<file path="src/rtl/instruction_fetch_unit_if.sv">
// Instruction memory read port: one-cycle request strobe with address,
// variable-latency single-cycle response strobe with data.
interface instruction_fetch_unit_if #(
  parameter int PC_WIDTH   = 12,
  parameter int INST_WIDTH = 19
);
  logic                  imem_req;
  logic [PC_WIDTH-1:0]   imem_addr;
  logic [INST_WIDTH-1:0] imem_rdata;
  logic                  imem_valid;

  modport master (
    output imem_req,
    output imem_addr,
    input  imem_rdata,
    input  imem_valid
  );

  modport slave (
    input  imem_req,
    input  imem_addr,
    output imem_rdata,
    output imem_valid
  );
endinterface

</file>
<file path="src/rtl/instruction_fetch_unit.sv">
// PC and fetch stage: requests one instruction at a time from a variable-latency
// memory, holds it for the decoder, and advances the PC from the decoder selects.
module instruction_fetch_unit #(
  parameter int                  PC_WIDTH     = 12,
  parameter int                  INST_WIDTH   = 19,
  parameter int                  OFFSET_WIDTH = 8,
  parameter logic [PC_WIDTH-1:0] RESET_PC     = {PC_WIDTH{1'b0}}
) (
  input  logic                    clk,
  input  logic                    rst,
  input  logic                    sel_PCSrc_plus1,
  input  logic                    sel_PCSrc_offset,
  input  logic                    sel_PCSrc_const,
  input  logic                    branch_taken,
  input  logic [OFFSET_WIDTH-1:0] jump_offset,
  input  logic [PC_WIDTH-1:0]     jump_const,
  input  logic                    stall,
  instruction_fetch_unit_if.master imem,
  output logic [PC_WIDTH-1:0]     pc,
  output logic [INST_WIDTH-1:0]   instruction,
  output logic [5:0]              opcode,
  output logic                    instruction_valid
);

  typedef enum logic [1:0] {
    S_IDLE  = 2'd0,
    S_REQ   = 2'd1,
    S_WAIT  = 2'd2,
    S_ISSUE = 2'd3
  } state_t;

  localparam logic [PC_WIDTH-1:0] PC_ONE = {{(PC_WIDTH-1){1'b0}}, 1'b1};

  state_t                  state_r;
  logic [PC_WIDTH-1:0]     pc_r;
  logic [INST_WIDTH-1:0]   instruction_r;
  logic                    instruction_valid_r;
  logic                    imem_req_r;
  logic [PC_WIDTH-1:0]     next_pc_s;

  // Offset is relative to the current instruction's PC; all sums wrap modulo 2^PC_WIDTH.
  function automatic logic [PC_WIDTH-1:0] calc_next_pc(
    input logic [PC_WIDTH-1:0]     cur_pc,
    input logic                    sel_plus1,
    input logic                    sel_offset,
    input logic                    sel_const,
    input logic                    taken,
    input logic [OFFSET_WIDTH-1:0] offset,
    input logic [PC_WIDTH-1:0]     target
  );
    logic [PC_WIDTH-1:0] offset_ext;
    offset_ext = {{(PC_WIDTH-OFFSET_WIDTH){offset[OFFSET_WIDTH-1]}}, offset};
    if (sel_const) begin
      return target;
    end else if (sel_offset && taken) begin
      return cur_pc + offset_ext;
    end else if (sel_plus1) begin
      return cur_pc + PC_ONE;
    end else begin
      return cur_pc + PC_ONE;
    end
  endfunction

  // Next-PC selection from decoder selects and branch condition
  always_comb begin
    next_pc_s = calc_next_pc(pc_r, sel_PCSrc_plus1, sel_PCSrc_offset, sel_PCSrc_const,
                             branch_taken, jump_offset, jump_const);
  end

  // Fetch FSM; imem_req is set on entry to REQ so it is high for exactly that cycle
  always_ff @(posedge clk) begin
    if (rst) begin
      state_r             <= S_IDLE;
      pc_r                <= RESET_PC;
      instruction_r       <= {INST_WIDTH{1'b0}};
      instruction_valid_r <= 1'b0;
      imem_req_r          <= 1'b0;
    end else begin
      case (state_r)
        S_IDLE: begin
          imem_req_r <= 1'b1;
          state_r    <= S_REQ;
        end
        S_REQ: begin
          imem_req_r <= 1'b0;
          state_r    <= S_WAIT;
        end
        S_WAIT: begin
          imem_req_r <= 1'b0;
          if (imem.imem_valid) begin
            instruction_r       <= imem.imem_rdata;
            instruction_valid_r <= 1'b1;
            state_r             <= S_ISSUE;
          end else begin
            state_r <= S_WAIT;
          end
        end
        S_ISSUE: begin
          if (stall) begin
            imem_req_r <= 1'b0;
            state_r    <= S_ISSUE;
          end else begin
            pc_r                <= next_pc_s;
            instruction_valid_r <= 1'b0;
            imem_req_r          <= 1'b1;
            state_r             <= S_REQ;
          end
        end
        default: begin
          state_r             <= S_IDLE;
          instruction_valid_r <= 1'b0;
          imem_req_r          <= 1'b0;
        end
      endcase
    end
  end

  assign imem.imem_req     = imem_req_r;
  assign imem.imem_addr    = pc_r;
  assign pc                = pc_r;
  assign instruction       = instruction_r;
  assign opcode            = instruction_r[INST_WIDTH-1 -: 6];
  assign instruction_valid = instruction_valid_r;

endmodule

</file>
<file path="src/flat_wrapper.sv">
// flat-port wrapper written by rule: the top's interface ports become plain ports
module instruction_fetch_unit_flat 
#(
  parameter int                  PC_WIDTH     = 12,
  parameter int                  INST_WIDTH   = 19,
  parameter int                  OFFSET_WIDTH = 8,
  parameter logic [PC_WIDTH-1:0] RESET_PC     = {PC_WIDTH{1'b0}}
)
  (clk, rst, sel_PCSrc_plus1, sel_PCSrc_offset, sel_PCSrc_const, branch_taken, jump_offset, jump_const, stall, pc, instruction, opcode, instruction_valid, imem_imem_req, imem_imem_addr, imem_imem_rdata, imem_imem_valid);
  instruction_fetch_unit_if #(.PC_WIDTH(PC_WIDTH), .INST_WIDTH(INST_WIDTH)) imem_i ();
  input  logic clk;
  input  logic rst;
  input  logic sel_PCSrc_plus1;
  input  logic sel_PCSrc_offset;
  input  logic sel_PCSrc_const;
  input  logic branch_taken;
  input  logic [OFFSET_WIDTH-1:0] jump_offset;
  input  logic [PC_WIDTH-1:0] jump_const;
  input  logic stall;
  output logic [PC_WIDTH-1:0] pc;
  output logic [INST_WIDTH-1:0] instruction;
  output logic [5:0] opcode;
  output logic instruction_valid;
  output wire logic [$bits(imem_i.imem_req)-1:0] imem_imem_req;
  output wire logic [$bits(imem_i.imem_addr)-1:0] imem_imem_addr;
  input wire logic [$bits(imem_i.imem_rdata)-1:0] imem_imem_rdata;
  input wire logic [$bits(imem_i.imem_valid)-1:0] imem_imem_valid;
  assign imem_imem_req = imem_i.imem_req;
  assign imem_imem_addr = imem_i.imem_addr;
  assign imem_i.imem_rdata = imem_imem_rdata;
  assign imem_i.imem_valid = imem_imem_valid;
  instruction_fetch_unit #(.PC_WIDTH(PC_WIDTH), .INST_WIDTH(INST_WIDTH), .OFFSET_WIDTH(OFFSET_WIDTH), .RESET_PC(RESET_PC)) u_core (.clk(clk), .rst(rst), .sel_PCSrc_plus1(sel_PCSrc_plus1), .sel_PCSrc_offset(sel_PCSrc_offset), .sel_PCSrc_const(sel_PCSrc_const), .branch_taken(branch_taken), .jump_offset(jump_offset), .jump_const(jump_const), .stall(stall), .imem(imem_i), .pc(pc), .instruction(instruction), .opcode(opcode), .instruction_valid(instruction_valid));
endmodule
</file>
<file path="config.mk">
export PLATFORM = ihp-sg13g2
export DESIGN_NAME = instruction_fetch_unit_flat
export DESIGN_NICKNAME = d
export VERILOG_FILES = /design/src/rtl/instruction_fetch_unit_if.sv /design/src/rtl/instruction_fetch_unit.sv /design/src/flat_wrapper.sv
export SDC_FILE = /design/constraint.sdc
export NUM_CORES = 1
export LEC_CHECK = 0
export ABC_AREA = 1
export BUFFER_PORTS_ARGS = -buffer_cell sg13g2_buf_2
export CELL_PAD_IN_SITES_DETAIL_PLACEMENT = 0
export CELL_PAD_IN_SITES_GLOBAL_PLACEMENT = 1
export CORE_MARGIN = 35
export CORE_UTILIZATION = 36
export CTS_CLUSTER_DIAMETER = 150
export DETAILED_ROUTE_END_ITERATION = 10
export PLACE_DENSITY = 0.9
export SLEW_MARGIN = 15
export SYNTH_ARGS = -nofsm -noshare
export SYNTH_HDL_FRONTEND = slang
export SYNTH_SLANG_ARGS = --single-unit
</file>
<file path="constraint.sdc">
create_clock -name clk -period 2.03 [get_ports clk]
set_input_delay 0.203 -clock clk [delete_from_list [all_inputs] [get_ports clk]]
set_output_delay 0.203 -clock clk [all_outputs]
set_load 0.01 [all_outputs]
</file>
---- Word level (Yosys, flattened, before mapping) ----
Cells that the tools add are included.
word-level totals
  bits in registers ....................... 35
  output and inout bits ................... 51
  input bits .............................. 47
  word-level logic and storage cells ...... 30
cells by class
  add/subtract/negate cells ............... 2
  reductions and logical operators ........ 7
  mux-type cells .......................... 10
  bitwise logic cells ..................... 1
  equal/unequal tests ..................... 5
operators with widths
  operator                                                          number
  12-bit 2-to-1 mux                                                 2
  12-bit by 1-bit adder with 12-bit output (second input constant)  1
  12-bit adder                                                      1
  2-bit case mux with 4 select lines                                1
  2-bit == test (second input constant)                             2
  1-bit 2-to-1 mux                                                  4
  2-bit inequality test (second input constant)                     2
  2-bit AND reduction                                               2
  1-bit case mux with 3 select lines                                1
  3-bit AND reduction                                               1
  2-bit by 1-bit == test with 1-bit output (second input constant)  1
  2-bit logical NOT                                                 1
  2-bit 2-to-1 mux                                                  1
  1-bit case mux with 2 select lines                                1
  2-bit nonzero test                                                1
  2-bit OR reduction                                                1
  1-bit logical AND                                                 1
  1-bit inverter                                                    1

---- Logic depth before layout (Yosys ltp) ----
Gate-level depths: netlist of run 1.
  word-level depth ........................ 3
  depth in mapped cells ................... 20

---- Least setup slack after synthesis of run 1 ----
No wires, ideal clock.
  path type ............................... input-to-reg
  start ................................... in branch_taken
  end ..................................... reg u_core.pc_r[11] (netlist: u_core.imem.imem_addr[11])
  library setup time ...................... 0.121 ns
  stages on the path ...................... 20
  path slack .............................. 0.485 ns
  data arrival time ....................... 1.424 ns
  required time ........................... 1.909 ns
  path through ............................ nand2_2 nor2b_2 nor2_1 o21ai_1 nand2_2 nand2_2 nand2_2 nand2_2 nand2_2 nand3_1 nand3_1 nand2_2 nand3_1 nand2_2 nand3_1 nand2_1 nand2_1 nand3_1 nand2_2 a21oi_2
between the ends
  word-level cells in the longest chain between the ends .. 3
RTL lines
  what                  line                           text
  from (decl)           flat_wrapper.sv:16             input logic branch_taken;
  1-bit logical AND     instruction_fetch_unit.sv:55   end else if (sel_offset && taken) begin
  12-bit 2-to-1 mux     instruction_fetch_unit.sv:55
  12-bit 2-to-1 mux     instruction_fetch_unit.sv:53   if (sel_const) begin
  to (signal assigned)  instruction_fetch_unit.sv:103  pc_r <= next_pc_s;
  to (decl)             instruction_fetch_unit.sv:35   logic [PC_WIDTH-1:0] pc_r;
Every way passes these cells.
A chain may end at the register's enable or synchronous reset.

---- Final worst setup path of run 1 ----
  start ................................... reg u_core.pc_r[0] (netlist: u_core.imem.imem_addr[0])
  end ..................................... reg u_core.pc_r[11] (netlist: u_core.imem.imem_addr[11])
between the ends
  word-level cells in the longest chain between the ends .. 3
  elaborated cells between the ends (all ways) .. 4
  classes of those cells .................. add/sub: 2; mux: 2
RTL lines
  what                                                                      line
  12-bit by 1-bit adder with 12-bit output or 12-bit adder (tied branches)  instruction_fetch_unit.sv:58, instruction_fetch_unit.sv:60, instruction_fetch_unit.sv:56
  12-bit 2-to-1 mux (*)                                                     instruction_fetch_unit.sv:55
  12-bit 2-to-1 mux (*)                                                     instruction_fetch_unit.sv:53
Mark *: on every way between the ends. The rest lies on a longest branch, timed or not.

==> results_dict.tcl, run 1 <==
set metrics [dict create \
    rsz0062_at_grt "false" \
    vias_per_cell 4.825 \
    antenna_found_initial 0 \
    rows 26 \
    drive_gt1_frac 0.2957 \
    hpwl_mm 8.346 \
    period_needed_ns 1.663 \
    num_antenna_cells 0 \
    drtAntennaViolNets 0 \
    yosys.area.top_type "dfrbpq_1" \
    drt-pass1-iter-count 4 \
    slew_violations 0 \
    cts_setup_buffers 0 \
    synthCells 267 \
    well_tap_count 0 \
    ys_ff_latch 35 \
    wire_per_inst_um 24.29 \
    finalSetupTns_ns 0 \
    cts_resized 0 \
    num_vias 1925 \
    period_share 0.8191 \
    syn_area_per_cell_um2 13.94 \
    hp-class "input pin to flop" \
    worst_pin_slew_ns 0.2274 \
    cts_root_buf "buf_4" \
    hp-start "imem_imem_rdata[5]" \
    whs_path_depth 3 \
    cts.sinks 35 \
    synth_area_leaders "dfrbpq_1 (46%), a21oi_1 (11%), o21ai_1 (9.0%)" \
    leakagePower_nw 337.9 \
    max-clock-path-buffers 2 \
    synth_cell_types 24 \
    arrival_ns 1.76 \
    finalHoldWorstSlack_ns 0.1923 \
    finalWirelength_mm 9.693 \
    rr_startpoint "u_core.imem.imem_addr[0]" \
    drtIter0Drc 56 \
    critical_path_class "flop to flop" \
    hold_viol_final 0 \
    slew_headroom 0.9093 \
    fin_nets 443 \
    grt_overflow 0 \
    grt_pass1_wl_mm 13.57 \
    grt_pass1_vias 1974 \
    start_util 0.3739 \
    max_freq_ghz 0.6014 \
    drv_cap 0 \
    netlist_area_um2 3721 \
    dpl_cell_area_um2 4712 \
    chipWidth_um 171.7 \
    outcome "completed" \
    synth_ff_type "dfrbpq_1" \
    ys_seq_area_frac 0.4608 \
    clkLatencyLatePin_ns 0.22 \
    final_cell_area_um2 4870 \
    gp_congestion 0.5320 \
    clock_skew_ns 0.004781 \
    worst-path-max-fanout 4 \
    drc 0 \
    irDropWorstVdd_v 0.002795 \
    holdBufCountCts 0 \
    setup_violations 0 \
    cts_tree "built" \
    dieHeight_um 171.7 \
    worst-r2r-cell-count 18 \
    worst_ep_required_time_ns 2.12 \
    yosysWarnings 1 \
    core_um2 9954 \
    clkTransAtPathRegs_ns 0.04 \
    cts_made_buffers 9 \
    areaGrowthSynthToFinish_pct 30.86 \
    synthDominantCellAreaShare 0.4608 \
    cp-start-kind "flop" \
    p_per_area_nw_per_um2 313.6 \
    htree_levels 3 \
    die-area_um2 29470 \
    io_buffers 96 \
    fin_cells 399 \
    dp.cells 385 \
    critPathLaunch "u_core.imem.imem_addr[0]" \
    grt_max_degree 9 \
    final_core_util 0.4892 \
    nFillCells 623 \
    io_pins 98 \
    grtUsageTotal 0.04340 \
    drv_fanout 0 \
    cp-end-kind "flop" \
]
-- where the power goes --
group / total [mW] / switching [mW] / internal, mW
clock: 0.337 / 0.167 / 0.170
combinational: 0.187 / 0.103 / 0.0833
sequential: 1.00 / 0.0160 / 0.988
total: 1.53 / 0.286 / 1.24
-- kinds of logic after synthesis --
group	Yosys count	share of synthesized area
AOI/OAI and AO/OA	86	0.2160
other	1	0.001950
and+or+nand+nor	65	0.1487
DFF	35	0.4608
buffers and inverters	68	0.1258
xor gates and xnor gates	12	0.04681
-- per-layer routing --
metal   vias up  part of all wire  GRT usage  wire [um]
Metal1     1099                 -          -          -
Metal2      811              0.59     0.1134       5759
Metal3       15              0.40    0.06537       3834
Metal4        0             0.010          0         99
Metal5        -                 0          0          0
-- cell usage after synthesis (2+ instances only) --
| library cell | instances |
|---|---|
| buf_8 | 2 |
| a21o_1 | 2 |
| nor3_1 | 2 |
| nor2_1 | 6 |
| nand2b_1 | 3 |
| inv_1 | 36 |
| nand2_1 | 27 |
| a21oi_1 | 44 |
| nor2b_1 | 5 |
| o21ai_1 | 37 |
| buf_1 | 27 |
| nand3_1 | 10 |
| a221oi_1 | 2 |
| dfrbpq_1 | 35 |
| xor2_1 | 4 |
| inv_2 | 2 |
| xnor2_1 | 8 |
| nand2_2 | 9 |
-- stage by stage --
stage	total power [mW]	setup slack, ns
global route	1.598	0.1513
finish	1.527	0.3672
global placement	1.202	0.2468
floorplan	1.117	0.4854
detailed placement	1.205	0.2193
CTS	1.551	0.3729
-- area by class of cell --
type / instances / area, um^2 / area share
clock buffers: 9 / 130.6 / 0.02683
clock inverters: 5 / 27.22 / 0.005589
inverters: 38 / 210.5 / 0.04322
multi-input cells: 163 / 1531 / 0.3145
flip-flops and latches: 35 / 1715 / 0.3521
tie cells: 35 / 254.0 / 0.05216
repair buffers: 114 / 1002 / 0.2057
-- final timing paths --
check | endpoint | slack (ns)
max | u_core.imem.imem_addr[11] | 0.37
min reg2reg | u_core.instruction[0] | 0.29
max reg2reg | u_core.imem.imem_addr[11] | 0.37
min | u_core.instruction[5] | 0.19
-- sequential cells by signal (all words and copies together) (netlist names) --
name                      flops
u_core.imem.imem_req          1
u_core.instruction           19
u_core.instruction_valid      1
u_core.state_r                2
u_core.imem.imem_addr        12
-- cells in the final DEF (no fill, tap or decap), drive strengths merged --
master | synthesis | routed
nor3 | 2 | 2
o21ai | 37 | 37
buf | 30 | 123
nand2b | 3 | 3
nand3 | 10 | 10
a21o | 2 | 2
nand2 | 36 | 36
dfrbpq | 35 | 35
nor2 | 6 | 6
nand3b | 1 | 1
tiehi | 1 | 35
a221oi | 2 | 2
a21oi | 45 | 45
inv | 38 | 43
xnor2 | 8 | 8
and2 | 1 | 1
xor2 | 4 | 4
nor2b | 6 | 6
-- worst max-delay path, cell delays in order (launching register included) --
cell and delay [ns]:
dfrbpq_1 0.22, nand2_1 0.12, o21ai_1 0.20, nand2_2 0.08
nand2_2 0.05, nand2_2 0.05, nand2_2 0.05, nand2_2 0.05
nand3_1 0.05, nand3_1 0.09, nand2_2 0.06, nand3_1 0.11
nand2_2 0.06, nand3_1 0.09, nand2_1 0.05, nand2_1 0.05
nand3_1 0.05, nand2_2 0.06, a21oi_2 0.06
Power figures use the tool's default switching activity.
==> run 2: changes to the inputs <==
==> constraint.sdc (replaced) <==
create_clock -name clk -period 1.7 [get_ports clk]
set_input_delay 0.17 -clock clk [delete_from_list [all_inputs] [get_ports clk]]
set_output_delay 0.17 -clock clk [all_outputs]
set_load 0.01 [all_outputs]
==> results_dict.tcl, run 2 (synthesis gave the netlist of run 1 again) <==
set metrics [dict create \
    outcome "completed" \
    core_um2 9954 \
    cts_root_buf "buf_4" \
    cpMaxStageDelayCell "dfrbpq_2" \
    io_buffers 96 \
    areaGrowthSynthToFinish_pct 32.76 \
    drv_cap 0 \
    cp-start-kind "flop" \
    grt_pass1_wl_mm 14.40 \
    cts_made_buffers 9 \
    metal3_length_mm 3.876 \
    clkTransAtPathRegs_ns 0.05 \
    cts_tree "built" \
    worst-r2r-cell-count 18 \
    path_buf_inv 0 \
    drive_gt1_frac 0.3022 \
    fin_nets 451 \
    hold_viol_final 0 \
    holdBufCountCts 0 \
    dieHeight_um 171.7 \
    irDropWorstVdd_v 0.002537 \
    hold-path-endpoint "u_core.instruction[10]" \
    max-clock-path-buffers 2 \
    drc 0 \
    drtAntennaViolNets 0 \
    cts.sinks 35 \
    p_per_area_nw_per_um2 370.7 \
    vias_per_cell 4.771 \
    hp-class "input pin to flop" \
    grtUsageTotal 0.04606 \
    die-area_um2 29470 \
    period_share 0.8874 \
    drv_fanout 0 \
    regToRegSetupSlack_ns 0.19 \
    final_common_cell "buf_2" \
    clock_skew_ns 0.006091 \
    worst_ep_required_time_ns 1.80 \
    rr_startpoint "u_core.imem.imem_addr[1]" \
    drt-pass1-iter-count 4 \
    slowest_delay_ns 0.21 \
    worst-path-max-fanout 4 \
    slew_headroom 0.9035 \
    whs_path_depth 3 \
    hp-start "imem_imem_rdata[10]" \
    htree_levels 3 \
    grt_max_degree 9 \
    num_antenna_cells 0 \
    rows 26 \
    clkLatencyLatePin_ns 0.23 \
    final_cell_mix "buf_2 (96), a21oi_1 (44), inv_1 (41)" \
    max_freq_ghz 0.6629 \
    slew_violations 0 \
    arrival_ns 1.61 \
    crit_path_cell_trace "nor2_2 > o21ai_1 > nand2_2 > nand2_2 > nand2_2 > nand2_2 > nand2_2 > nand3_1 > nand3_1 > nand2_2 > nand3_1 > nand2_2 > nand3_1 > nand2_1 > nand2_1 > nand3_1 > nand2_2 > a21oi_2" \
    fin_total_pwr_mw 1.831 \
    grt_overflow 0 \
    setup_violations 0 \
    chipWidth_um 171.7 \
    cp_top_family "simple AND/OR/NAND/NOR gates" \
    gp_congestion 0.5313 \
    routed-wl-metal4_um 73 \
    cp-end-kind "flop" \
    finalHoldWorstSlack_ns 0.1502 \
    start_util 0.3739 \
    leakagePower_nw 332.4 \
    critical_path_class "flop to flop" \
    grt_pass1_vias 2035 \
    io_pins 98 \
    well_tap_count 0 \
    critPathLaunch "u_core.imem.imem_addr[1]" \
    drtIter0Drc 73 \
    worst_pin_slew_ns 0.2421 \
    largest_register_ffs 19 \
    period_needed_ns 1.509 \
    r2r-end "u_core.imem.imem_addr[11]" \
    drt-metal2-wl_mm 5.974 \
    wire_per_inst_um 24.39 \
    cpMostUsedCell "nand2_2" \
    hpwl_mm 8.556 \
    antenna_found_initial 0 \
    finalWirelength_mm 9.925 \
    num_vias 1942 \
]
[run 2: tightest hold or removal path, cell delays in order]
cell and delay (ns):
buf_2 0.06, o21ai_1 0.08, a21oi_1 0.03
[run 2: metal layers]
metal,global-route usage,part of all wire,up-vias
Metal5,0,0,-
Metal4,0,0.0074,0
Metal3,0.06884,0.39,8
Metal2,0.1210,0.60,814
Metal1,-,-,1120
[run 2: worst max path at each step]
stage | end | cells past startpoint
floorplan | u_core.imem.imem_addr[11] | 20
global placement | u_core.imem.imem_addr[11] | 21
detailed placement | u_core.imem.imem_addr[11] | 21
CTS | u_core.imem.imem_addr[11] | 18
global route | u_core.imem.imem_addr[11] | 18
finish | u_core.imem.imem_addr[11] | 18
[run 2: metrics by stage]
step	instances	worst slack (ns)	util	cell area (um^2)	setup TNS, ns
2_1_floorplan	301	0.1884	-	3968	0
3_3_place_gp	388	0.04754	0.4756	4734	0
3_5_place_dp	388	0.01107	0.4756	4734	0
4_1_cts	402	0.1299	0.4914	4892	0
5_1_grt	407	-0.0003472	0.4964	4941	-0.0003472
6_report	407	0.1915	0.4964	4941	0
[run 2: what timing repair did]
| action | in CTS | in global routing |
|---|---|---|
| setup endpoints to repair | 0 | 2 |
| resized for setup | 0 | 5 |
| setup buffers | 0 | 5 |
[run 2: report_power, final]
group | internal [mW] | switching (mW)
Combinational | 0.102 | 0.125
Clock | 0.203 | 0.203
Sequential | 1.18 | 0.0188
Total | 1.48 | 0.347
[run 2: area by class of cell]
class | count | area, um^2
clock buffer | 9 | 130.6
fill | 628 | 5013
multi-input combinational | 163 | 1539
inverter | 38 | 210.5
clock inverter | 5 | 27.22
tie | 35 | 254.0
timing repair buffer | 122 | 1060
sequential | 35 | 1720
==> run 3: changes to the inputs <==
--- a/config.mk
+++ b/config.mk
@@ -10,10 +10,10 @@
 export CELL_PAD_IN_SITES_DETAIL_PLACEMENT = 0
 export CELL_PAD_IN_SITES_GLOBAL_PLACEMENT = 1
 export CORE_MARGIN = 35
-export CORE_UTILIZATION = 36
+export CORE_UTILIZATION = 33
 export CTS_CLUSTER_DIAMETER = 150
 export DETAILED_ROUTE_END_ITERATION = 10
-export PLACE_DENSITY = 0.9
+export PLACE_DENSITY = 0.87
 export SLEW_MARGIN = 15
 export SYNTH_ARGS = -nofsm -noshare
 export SYNTH_HDL_FRONTEND = slang
==> constraint.sdc (replaced) <==
create_clock -name clk -period 1.35 [get_ports clk]
set_input_delay 0.135 -clock clk [delete_from_list [all_inputs] [get_ports clk]]
set_output_delay 0.135 -clock clk [all_outputs]
set_load 0.01 [all_outputs]
==> results_dict.tcl, run 3 (synthesis gave the netlist of run 1 again) <==
set metrics [dict create \
    core_um2 10830 \
    num_antenna_cells 0 \
    wire_per_inst_um 23.81 \
    routed-wl-metal4_um 101 \
    crit_path_cell_trace "nand2_2 > o21ai_1 > nand2_2 > nand2_2 > nand2_2 > nand2_2 > nand2_2 > nand3_1 > nand3_1 > nand2_2 > nand3_1 > nand2_2 > nand3_1 > nand2_1 > nand2_1 > nand3_1 > nand2_2 > a21oi_2" \
    slew_headroom 0.8960 \
    final_common_cell "buf_2" \
    whs_path_depth 3 \
    period_needed_ns 1.495 \
    cts_tree "built" \
    gp_congestion 0.5139 \
    cp.depth 18 \
    dieHeight_um 176.2 \
    antenna_found_initial 0 \
    cpMostUsedCell "nand2_2" \
    slew_violations 0 \
    final_cell_mix "buf_2 (99), buf_1 (69), a21oi_1 (42)" \
    rsz0062_at_grt "true" \
    finalWirelength_mm 10.79 \
    arrival_ns 1.59 \
    grt_overflow 0 \
    leakagePower_nw 361.9 \
    clkTransAtPathRegs_ns 0.04 \
    violations "setup timing" \
    largest_register_ffs 19 \
    critical_path_class "flop to flop" \
    clkLatencyLatePin_ns 0.22 \
    regToRegSetupSlack_ns -0.14 \
    num_vias 2107 \
    rr_startpoint "u_core.imem.imem_addr[0]" \
    finalSetupTns_ns -0.5677 \
    drc 0 \
    setup_slack_ns -0.1447 \
    drtIter0Drc 81 \
    r2r-end "u_core.imem.imem_addr[11]" \
    path_buf_inv 0 \
    chipWidth_um 176.2 \
    cp_top_family "simple AND/OR/NAND/NOR gates" \
    drtAntennaViolNets 0 \
    grt_pass1_vias 2133 \
    critPathLaunch "u_core.imem.imem_addr[0]" \
    final_core_util 0.4892 \
    drt-pass1-iter-count 4 \
    grtUsageTotal 0.04681 \
    p_per_area_nw_per_um2 441.0 \
    period_share 1.107 \
    cts_made_buffers 9 \
    cp-endpoint "u_core.imem.imem_addr[11]" \
    max_freq_ghz 0.6690 \
    worst_ep_required_time_ns 1.45 \
    drt-metal2-wl_mm 6.694 \
    cp-end-kind "flop" \
    cp-start-kind "flop" \
    metal3_length_mm 3.988 \
    areaGrowthSynthToFinish_pct 42.32 \
    die-area_um2 31040 \
    clock_skew_ns 0.005666 \
    worst_pin_slew_ns 0.2608 \
    grt_pass1_wl_mm 15.75 \
    worst-path-max-fanout 2 \
    drv_fanout 0 \
    hold_viol_final 0 \
    htree_levels 3 \
    hp-class "input pin to flop" \
    cpMaxStageDelayCell "dfrbpq_2" \
    slowest_delay_ns 0.19 \
    nFillCells 709 \
    rows 27 \
    drive_gt1_frac 0.2848 \
    irDropWorstVdd_v 0.005955 \
    cts.sinks 35 \
    io_pins 98 \
    start_util 0.3437 \
    setup_violations 5 \
    grt_max_degree 9 \
    cts_root_buf "buf_4" \
    finalHoldWorstSlack_ns 0.1161 \
    fin_nets 497 \
    outcome "complete, but fails checks" \
    max-clock-path-buffers 2 \
    drv_cap 0 \
    worst-r2r-cell-count 18 \
    io_buffers 96 \
    vias_per_cell 4.651 \
    well_tap_count 0 \
    hpwl_mm 8.840 \
]
-- run 3: where the power goes --
part | switching (mW) | internal, mW | total [mW]
Sequential | 0.0224 | 1.49 | 1.51
Clock | 0.263 | 0.256 | 0.519
Combinational | 0.168 | 0.141 | 0.308
-- run 3: worst min-delay path by stage --
stage / start / to
after floorplan: rst / u_core.imem.imem_addr[11]
after global placement: u_core.instruction[0] / u_core.instruction[0]
after detailed placement: u_core.instruction[1] / u_core.instruction[1]
after CTS: imem_imem_rdata[11] / u_core.instruction[11]
after global routing: imem_imem_rdata[18] / u_core.instruction[18]
final: imem_imem_rdata[11] / u_core.instruction[11]
-- run 3: area by class of cell --
type / count / area (um^2) / share of cell area
timing repair buffer: 168 / 1399 / 0.2641
sequential: 35 / 1718 / 0.3244
multi-input combinational: 163 / 1557 / 0.2939
clock buffer: 9 / 130.6 / 0.02467
clock inverter: 5 / 27.22 / 0.005139
tie: 35 / 254.0 / 0.04796
inverter: 38 / 210.5 / 0.03974
-- run 3: through the flow --
| stage | instance area, um^2 | setup WS, ns | power (mW) | instances |
|---|---|---|---|---|
| after floorplan | 3968 | -0.1346 | 1.679 | 301 |
| after global placement | 4937 | -0.2269 | 1.823 | 416 |
| after detailed placement | 4937 | -0.2954 | 1.829 | 416 |
| after CTS | 5329 | -0.1155 | 2.369 | 460 |
| after global routing | 5296 | -0.2968 | 2.459 | 453 |
| final | 5296 | -0.1447 | 2.335 | 453 |
-- run 3: metal layers --
metal | track usage | share of wire
Metal2 | 0.1325 | 0.62
Metal3 | 0.06236 | 0.37
Metal4 | 0 | 0.0094
Metal5 | 0 | 0
-- run 3: timing repair --
action | in CTS | in global routing
setup endpoints to repair | 5 | 9
gates resized for setup | 6 | 5
hold buffers | 0 | 0
pin swaps | 3 | 7
setup buffers | 30 | 6
endpoints found under the hold margin | 0 | 0
-- run 3: worst register-to-register path: stages (launching register included) --
cell and delay [ns]:
dfrbpq_2 0.19, nand2_2 0.06, o21ai_1 0.14, nand2_2 0.08
nand2_2 0.05, nand2_2 0.05, nand2_2 0.04, nand2_2 0.05
nand3_1 0.05, nand3_1 0.09, nand2_2 0.05, nand3_1 0.12
nand2_2 0.06, nand3_1 0.09, nand2_1 0.05, nand2_1 0.05
nand3_1 0.05, nand2_2 0.06, a21oi_2 0.05
